[src/rtl/hazard_ctrl.sv]
// ============================================================================
//  Module   : hazard_ctrl
//  Brief    : Pipeline hazard controller (branch flush, load-use stall,
//             multi-cycle EX stall, HALT) with a saturating stall counter.
//  Revision : 1.0 - initial release
// ============================================================================
`default_nettype none

module hazard_ctrl #(
    parameter int REG_W        = 3,
    parameter int MULTI_CYCLES = 4
) (
    input  logic             CLK,
    input  logic             reset,
    input  logic             start,
    input  logic [REG_W-1:0] ID_ra,
    input  logic [REG_W-1:0] ID_rb,
    input  logic             ID_uses_ra,
    input  logic             ID_uses_rb,
    input  logic             ID_halt,
    input  logic [REG_W-1:0] EX_rd,
    input  logic             EX_mem_read,
    input  logic             EX_reg_write,
    input  logic             EX_branch_taken,
    input  logic             EX_multi_start,
    output logic             pc_stall,
    output logic             ifid_stall,
    output logic             ifid_flush,
    output logic             idex_stall,
    output logic             idex_flush,
    output logic             exmem_bubble,
    output logic             halted,
    output logic [15:0]      stall_count
);

    localparam int              CNT_W    = 4;
    localparam logic [CNT_W-1:0] CNT_LOAD = CNT_W'(MULTI_CYCLES - 2);

    typedef enum logic [1:0] {
        IDLE  = 2'd0,
        RUN   = 2'd1,
        MULTI = 2'd2,
        HALT  = 2'd3
    } state_t;

    state_t            state_q, state_d;
    logic [CNT_W-1:0]  cnt_q, cnt_d;
    logic [15:0]       stall_cnt_q, stall_cnt_d;
    logic              load_use;

    assign load_use = EX_mem_read & EX_reg_write &
                      ((ID_uses_ra & (ID_ra == EX_rd)) |
                       (ID_uses_rb & (ID_rb == EX_rd)));

    always_comb begin
        state_d      = state_q;
        cnt_d        = cnt_q;
        stall_cnt_d  = stall_cnt_q;
        pc_stall     = 1'b0;
        ifid_stall   = 1'b0;
        ifid_flush   = 1'b0;
        idex_stall   = 1'b0;
        idex_flush   = 1'b0;
        exmem_bubble = 1'b0;
        halted       = 1'b0;

        case (state_q)
            IDLE: begin
                pc_stall   = 1'b1;
                ifid_stall = 1'b1;
                idex_flush = 1'b1;
                if (start) begin
                    state_d = RUN;
                end
            end
            RUN: begin
                if (EX_branch_taken) begin
                    ifid_flush = 1'b1;
                    idex_flush = 1'b1;
                end else if (EX_multi_start) begin
                    pc_stall     = 1'b1;
                    ifid_stall   = 1'b1;
                    idex_stall   = 1'b1;
                    exmem_bubble = 1'b1;
                    cnt_d        = CNT_LOAD;
                    state_d      = MULTI;
                end else if (load_use) begin
                    pc_stall   = 1'b1;
                    ifid_stall = 1'b1;
                    idex_flush = 1'b1;
                end else if (ID_halt) begin
                    state_d = HALT;
                end
            end
            MULTI: begin
                pc_stall     = 1'b1;
                ifid_stall   = 1'b1;
                idex_stall   = 1'b1;
                exmem_bubble = 1'b1;
                if (cnt_q == '0) begin
                    state_d = RUN;
                end else begin
                    cnt_d = cnt_q - 1'b1;
                end
            end
            HALT: begin
                pc_stall   = 1'b1;
                ifid_stall = 1'b1;
                idex_flush = 1'b1;
                halted     = 1'b1;
            end
            default: begin
                state_d = IDLE;
            end
        endcase

        // Only pipeline-active states contribute to the stall statistic.
        if (((state_q == RUN) || (state_q == MULTI)) && pc_stall &&
            (stall_cnt_q != 16'hFFFF)) begin
            stall_cnt_d = stall_cnt_q + 16'd1;
        end

        // While reset is held the pipeline sees the IDLE control pattern.
        if (!reset) begin
            pc_stall     = 1'b1;
            ifid_stall   = 1'b1;
            ifid_flush   = 1'b0;
            idex_stall   = 1'b0;
            idex_flush   = 1'b1;
            exmem_bubble = 1'b0;
            halted       = 1'b0;
        end
    end

    always_ff @(posedge CLK) begin
        if (!reset) begin
            state_q     <= IDLE;
            cnt_q       <= '0;
            stall_cnt_q <= '0;
        end else begin
            state_q     <= state_d;
            cnt_q       <= cnt_d;
            stall_cnt_q <= stall_cnt_d;
        end
    end

    assign stall_count = stall_cnt_q;

endmodule

`default_nettype wire

[config.mk]
export PLATFORM = ihp-sg13g2
export DESIGN_NAME = hazard_ctrl
export DESIGN_NICKNAME = d
export VERILOG_FILES = /design/src/rtl/hazard_ctrl.sv
export SDC_FILE = /design/constraint.sdc
export NUM_CORES = 1
export LEC_CHECK = 0
export BUFFER_PORTS_ARGS = -buffer_cell sg13g2_buf_2
export CAP_MARGIN = 20
export CORE_ASPECT_RATIO = 0.7
export CORE_MARGIN = 24
export CORE_UTILIZATION = 44
export CTS_CLUSTER_DIAMETER = 80
export DETAILED_ROUTE_END_ITERATION = 10
export GPL_ROUTABILITY_DRIVEN = 0
export MAX_ROUTING_LAYER = Metal4
export PLACE_DENSITY_LB_ADDON = 0.08
export SLEW_MARGIN = 15
export SYNTH_ARGS = -nofsm -noshare
export SYNTH_HDL_FRONTEND = slang
export SYNTH_SLANG_ARGS = --single-unit
[constraint.sdc]
create_clock -name CLK -period 1.9 [get_ports CLK]
set_input_delay 0.095 -clock CLK [delete_from_list [all_inputs] [get_ports CLK]]
set_output_delay 0.095 -clock CLK [all_outputs]
set_load 0.02 [all_outputs]
# Yosys cells after proc, flatten, opt, wreduce, memory -nomap -nowiden
# Cells that the tools add are included.
[op_classes] addsub=2 n_eq_ne=13 mux=29 bitwise_logic=5 reduce_logical=11
[op_table] cell="$add 16x1->16 const B" count=1
[op_table] cell="$ne 16x16->1 const B" count=1
[op_table] cell="$mux 1" count=15
[op_table] cell="$mux 2" count=6
[op_table] cell="$mux 4" count=3
[op_table] cell="$ne 2x2->1 const B" count=5
[op_table] cell="$pmux 4 s2" count=1
[op_table] cell="$eq 3x3->1" count=2
[op_table] cell="$ne 3x3->1 const B" count=2
[op_table] cell="$pmux 1 s2" count=3
[op_table] cell="$pmux 2 s3" count=1
[op_table] cell="$reduce_and 6->1" count=1
[op_table] cell="$and 1x1->1" count=4
[op_table] cell="$eq 2x2->1 const B" count=2
[op_table] cell="$logic_not 4->1" count=1
[op_table] cell="$reduce_and 4->1" count=1
[op_table] cell="$sub 4x1->4 const B" count=1
[op_table] cell="$reduce_bool 3->1" count=1
[op_table] cell="$reduce_or 3->1" count=1
[op_table] cell="$eq 2x1->1 const B" count=1
[op_table] cell="$logic_and 1x1->1" count=2
[op_table] cell="$logic_not 2->1" count=1
[op_table] cell="$reduce_bool 2->1" count=1
[op_table] cell="$reduce_or 2->1" count=1
[op_table] cell="2 further kinds" count=2
[word_totals] ff_bits=22 input_bits=19 output_inout_bits=23 wordCells=63

# Depth between registers and ports, before layout
# Gate-level depths: netlist (run 1).
[depth] ltp_word=10 ltp_mapped=7 mapped_depth_nobuf=5

# Worst setup path before layout (run 1)
# No wires, ideal clock.
[synth_timing] path_type="reg-to-reg" start="register state_q[0]" end="register stall_cnt_q[10] (netlist: stall_count[10])" setup_time_ns=0.118 arrival_ns=1.092 t_required_ns=1.782 slack_ns=0.691 path_stages_with_launch=7 path_buffers=1 synth_period_minus_slack_ns=1.209 path_cell_list="dfrbpq_1 nor2b_2 nand3_1 a22oi_1 buf_8 nand4_1 mux2_1"
[synth_between] elab_chain_len=5 elab_cells_between_ends=9 classes_between="eq/ne: 3; mux: 1; reduce/logical: 5"
[synth_lines] item="start, declared" line="46" text="state_t state_q, state_d;"
[synth_lines] item="start signal, assigned" line="141" text="state_q <= state_d;"
[synth_lines] item="$eq 2x2->1, or another cell as far along" line="67, 118"
[synth_lines] item="$reduce_or 3->1 (no source line)"
[synth_lines] item="$pmux 1 s2" line="67" text="case (state_q)"
[synth_lines] item="$logic_and 1x1->1 (*) (2 in a row)" line="118" text="if (((state_q == RUN) || (state_q == MULTI)) && pc_stall &&"
[synth_lines] item="end signal, assigned" line="143" text="stall_cnt_q <= stall_cnt_d;"
[synth_lines] item="end, declared" line="48" text="logic [15:0] stall_cnt_q, stall_cnt_d;"
# Mark *: on every way between the ends. The rest lies on a longest branch, timed or not.
# A chain may end at the register's enable or synchronous reset.

# Worst setup path in the final report (run 1)
[layout_timing] start="register state_q[0]" end="register stall_cnt_q[3] (netlist: stall_count[3])"
# The elaborated chain is that of the path after synthesis.

==> flow_summary.toml, run 1 <==
[detailed_routing]
wl_mm = 5.67
viasPerCell = 5.81
drtPass1Iterations = 4
antenna_left = 0
drc = 0
first_iter_violations = 57
routedWlPerCell_um = 23.5
vias = 1400

[die]
rows = 16
fp.coreArea_um2 = 5540
start_util = 0.471
dieArea_um2 = 15800
die_width_um = 140
io_pins = 42
nWellTaps = 0
die_h_um = 112

[clock_network]
root_buffer = "buf_4"
path_clk_slew_ns = 0.05
cts_tree = "built"
cts-resized-gates = 0
ctsHoldBuffers = 0
clockBufferDepth = 2
clk_latency_ns = 0.19
cts_setup_buffers = 0
cts-htree-levels = 2
cts_sinks = 22
cts-buffers-inserted = 5

[synth]
yosys.area.top_type = "dfrbpq_1"
avgSynthCellArea_um2 = 15.2
synth-seq-cells = 22
synth-seq-area-share = 0.413
synth.area.top_cells = "dfrbpq_1 41%, mux2_1 9.0%, and2_1 6.6%"
netlist_instances = 172
synth_top_area_frac = 0.413
synth_area_um2 = 2610
ys_types = 27
synthFlopType = "dfrbpq_1"
synth_warnings = 1

[grt]
antenna_found_initial = 0
grt_overflow = 0
grt_max_degree = 9
grt_pass1_wl_mm = 8.88
grt_pass1_vias = 1389
grt_util_all_layers = 0.0694

[outcome]
status = "completed"

[sta]
finalCriticalPeriod_ns = 1.48
rsz0062_at_grt = "no"
drv_fanout = 0
worst_clock_skew_ns = 0.00533
final-hold-violation-count = 0
setup_violations = 0
period_share = 0.781
maxSlewViolCount = 0
max_freq_ghz = 0.674
hold_ws_ns = 0.131
worstMarginPinSlew_ns = 0.321
slew_headroom = 0.872
tns_ns = 0

[finish]
synthToLayoutAreaGrowth_pct = 22.6
n_antenna_cell = 0
drive_above_1_share = 0.195
layout.cells.non_filler = 241
fillers = 315
finalNetCount = 260

[worst_setup_path]
crit_slowest_cell = "a22oi_1"
setup.worst_path.start = "state_q[0]"
end_kind = "register"
slowest_delay_ns = 0.28
critPathBufInv = 1
cp_top_family = "simple AND/OR/NAND/NOR gates"
arrival_ns = 1.55
r2r-start = "state_q[0]"
start_kind = "register"
cp_data_required_time_ns = 1.97
crit_fanout = 7
crit_type = "register to register"
path_cells = "nor2b_2 > nand3_1 > a22oi_1 > buf_1 > nand4_1 > mux2_1"

[placement]
dp_cells = 234
io_buffer_count = 41
dp_hpwl_mm = 4.66

[hold_path]
hold_start = "EX_branch_taken"
hold_class = "primary input to register"

[power_and_ir_drop]
powerDensity_nw_per_um2 = 297
ir_drop_uv = 1460
power_leakage_uw = 0.160

[run]
maxCapViolations = 0
-- path summary, 6_finish.rpt --
path,to,slack [ns],depth (start not counted)
max,stall_count[3],0.42,6
max reg2reg,stall_count[3],0.42,6
min,state_q[1],0.13,4
min reg2reg,cnt_q[3],0.31,2
-- final cells by class --
class	instances	area, um2	share of cell area
inverters	6	32.7	0.0102
tie cells	22	160	0.0499
flip-flops and latches	22	1080	0.337
clock inverters	2	10.9	0.00340
repair buffers	50	437	0.137
multi-input cells	134	1410	0.440
clock buffers	5	72.6	0.0227
-- per-stage QoR --
stage	setup slack (ns)	cell area [um2]	power, uW	utilization
floorplan	0.691	2760	718	-
global placement	0.532	3120	748	0.562
detailed placement	0.451	3120	752	0.562
CTS	0.427	3200	959	0.577
global route	0.263	3200	993	0.577
finish	0.416	3200	952	0.577
-- synthesized netlist by cell type, drive strengths merged, types with 3 or more instances --
cell type	n
a21o	3
o21ai	7
xnor2	6
and2	19
nor3	5
mux2	13
nand2	8
nand4	12
nand2b	6
dfrbpq	22
inv	6
nor2	17
nor2b	4
buf	9
a21oi	8
nand3	11
and4	5
a22oi	4
-- cell families (layout without fill, tap and decap cells) --
family                    Yosys count  in the layout  share of synthesized area
AOI/OAI and AO/OA                  23             23                     0.0889
DFF                                22             22                      0.413
other                               1             22                    0.00278
muxes                              13             13                     0.0903
buffers and inverters              15             63                     0.0445
xor gates and xnor gates            6              6                     0.0334
and+or+nand+nor                    92             92                      0.327
-- metal layers --
metal   wire length [um]  global-route usage  vias to the layer above
Metal3              2690              0.0834                       39
Metal1                 -                   -                      741
Metal2              2830               0.120                      620
Metal5                 0                   -                        -
Metal4               151                   0                        0
-- worst min-delay path, stage by stage --
cell and delay, ns:
buf_2 0.06, nor3_1 0.05, nand2_1 0.04, o21ai_1 0.05
-- cell usage in the layout (no fill, tap or decap), drive strengths merged --
cell and n:
a21o 3, a21oi 8, a221oi 1, a22oi 4
and2 19, and3 2, and4 5, buf 55
dfrbpq 22, inv 8, mux2 13, nand2 8
nand2b 6, nand3 11, nand3b 1, nand4 12
nor2 17, nor2b 4, nor3 5, nor4 1
o21ai 7, or2 1, tiehi 22, xnor2 6
-- flip-flops by register name (all words and copies together) (netlist names) --
name / flops
cnt_q: 4
stall_count: 16
state_q: 2
-- report_power, final --
part           switching, uW  total, uW  internal, uW
combinational           64.4        107          42.4
clock                    106        207           100
sequential              5.66        638           633
total                    176        952           775
No activity file was read; power rests on OpenSTA's default activity.
==> run 2, diff against run 1 <==
Settings changed: ABC_AREA from default to 1.
Clock period 1.9 ns to 1.4 ns, I/O delays scaled along.
==> run 2 against run 1 <==
Effect of this change:
- the run now ends with setup timing unresolved
- clock skew rose by 0.0010 ns
- critical path type unchanged
- clock power grew 43%
- combinational power increased to 4.2 times the previous value
- cell area is 6.9% higher
- hold slack got worse by 0.057 ns
- wire length rose by 4.0%
- clock-buffer cell count rose by 1
- cell count grew 15%
==> flow_summary.toml, run 2 <==
[power_and_ir_drop]
ir_drop_uv = 3540
power_leakage_uw = 0.121
total_power_uw = 1690
powerDensity_nw_per_um2 = 493

[detailed_routing]
routedWlPerCell_um = 21.2
wl_metal2_mm = 3.26
wl_mm = 5.89
vias = 1434
dr_wl_metal3_mm = 2.47
antenna_left = 0
drtPass1Iterations = 4
drc = 0
first_iter_violations = 90
viasPerCell = 5.16
wl_metal4_um = 167

[synth]
ys_types = 30
synth.most_common_cell = "nand2_1"
synthFlopType = "dfrbpq_1"
synth-seq-area-share = 0.438
yosys.area.top_type = "dfrbpq_1"
netlist_instances = 175
avgSynthCellArea_um2 = 14.1
synth_top_area_frac = 0.438
synth-seq-cells = 22
synth_area_um2 = 2460
synth.area.top_cells = "dfrbpq_1 44%, nand2_1 8.3%, a21oi_1 5.5%"
ys_top_cells_by_count = "28 x nand2_1, 23 x inv_1, 22 x dfrbpq_1, 17 x nor2_1, 15 x a21oi_1"
synth_warnings = 1

[sta]
finalCriticalPeriod_ns = 1.68
maxSlewViolCount = 0
worst_clock_skew_ns = 0.00636
max_freq_ghz = 0.595
period_share = 1.20
setup_ws_ns = -0.281
setup_violations = 16
drv_fanout = 0
final-hold-violation-count = 0
tns_ns = -3.86
slew_headroom = 0.913
rsz0062_at_grt = "yes"
worstMarginPinSlew_ns = 0.218

[worst_setup_path]
cp_top_family = "simple AND/OR/NAND/NOR gates"
start_kind = "register"
critPathBufInv = 2
timing.critical_path.mode_cell = "nor3_2"
crit_type = "register to register"
crit_slowest_cell = "nand4_1"
crit_fanout = 7
arrival_ns = 1.76
slowest_delay_ns = 0.23
end_kind = "register"
cp_data_required_time_ns = 1.47
path_cells = "nand2_2 > nor3_2 > nand4_1 > nor3_2 > nand4_1 > nor3_2 > nand3_1 > buf_4 > buf_8 > nand3_1 > nand2_1 > nor2_2"
regToRegSetupSlack_ns = -0.28

[finish]
final_common_cell = "buf_2"
drive_above_1_share = 0.356
n_antenna_cell = 0
layout_common_cells = "43 x buf_2, 34 x buf_1, 23 x inv_1"
largest_register_ffs = 16
synthToLayoutAreaGrowth_pct = 39.0
finalNetCount = 296

[clock_network]
cts-htree-levels = 2
cts-buffers-inserted = 5
ctsHoldBuffers = 0
clk_latency_ns = 0.20
cts_sinks = 22
root_buffer = "buf_4"
cts_tree = "built"
clockBufferDepth = 2
path_clk_slew_ns = 0.05

[placement]
dp_hpwl_mm = 4.53
io_buffer_count = 41

[grt]
antenna_found_initial = 0
grt_pass1_vias = 1445
grt_max_degree = 9
grt_overflow = 0
grt_util_all_layers = 0.0754
grt_pass1_wl_mm = 9.19

[die]
fp.coreArea_um2 = 5060
nWellTaps = 0
die_h_um = 111
dieArea_um2 = 15200
io_pins = 42
start_util = 0.486
rows = 15
die_width_um = 137

[run]
maxCapViolations = 0

[outcome]
status = "finished with violations"
violations = "setup timing"

[hold_path]
hold_class = "primary input to register"
==> run 2: area by class of cell <==
type | instances | area (um2)
fill | 256 | 1640
multi-input combinational | 121 | 1250
clock buffer | 6 | 79.8
tie | 22 | 160
clock inverter | 2 | 10.9
sequential | 22 | 1090
inverter | 25 | 143
timing repair buffer | 80 | 697
==> run 2: kinds of logic after synthesis <==
| family | share of synthesized area |
|---|---|
| AND/OR/NAND/NOR | 0.300 |
| buffers and inverters | 0.0936 |
| AO/OA/AOI/OAI | 0.113 |
| flip-flops | 0.438 |
| XOR/XNOR | 0.0531 |
| other | 0.00295 |
==> run 2: stage by stage <==
step                std cells  hold slack, ns  utilization  instance area (um2)  setup WS (ns)
floorplan                 196           0.152            -                 2620        -0.0724
finish                    278          0.0736        0.676                 3420         -0.281
CTS                       275          0.0691        0.650                 3290         -0.132
global route              278          0.0711        0.676                 3420         -0.349
detailed placement        253           0.280        0.611                 3090         -0.131
global placement          253           0.275        0.611                 3090        -0.0118
==> run 2: tightest hold or removal path, cell delays in order <==
cell and delay, ns:
buf_2 0.09, nand2_2 0.05, a21oi_2 0.03
==> run 2: metal layers <==
layer | track usage | share of wire | vias to the layer above
Metal4 | 0 | 0.028 | 0
Metal2 | 0.142 | 0.55 | 623
Metal5 | - | 0 | -
Metal1 | - | - | 764
Metal3 | 0.0825 | 0.42 | 47
==> run 2: path summary, 6_finish.rpt <==
path / start / to / cells after the start
setup reg to reg: stall_count[0] / stall_count[4] / 12
setup / recovery: stall_count[0] / stall_count[4] / 12
hold reg to reg: cnt_q[3] / cnt_q[3] / 2
hold / removal: reset / stall_count[1] / 3
==> run 2: report_power, final <==
group          switching, uW  total, uW  internal, uW
clock                    152        297           144
combinational            296        449           154
sequential              21.1        942           920
==> run 2: timing repair <==
| item | 4_1_cts | 5_1_grt |
|---|---|---|
| gates resized for setup | 2 | 25 |
| setup endpoints to repair | 16 | 17 |
| pin swaps | 3 | 12 |
| setup buffers | 16 | 5 |
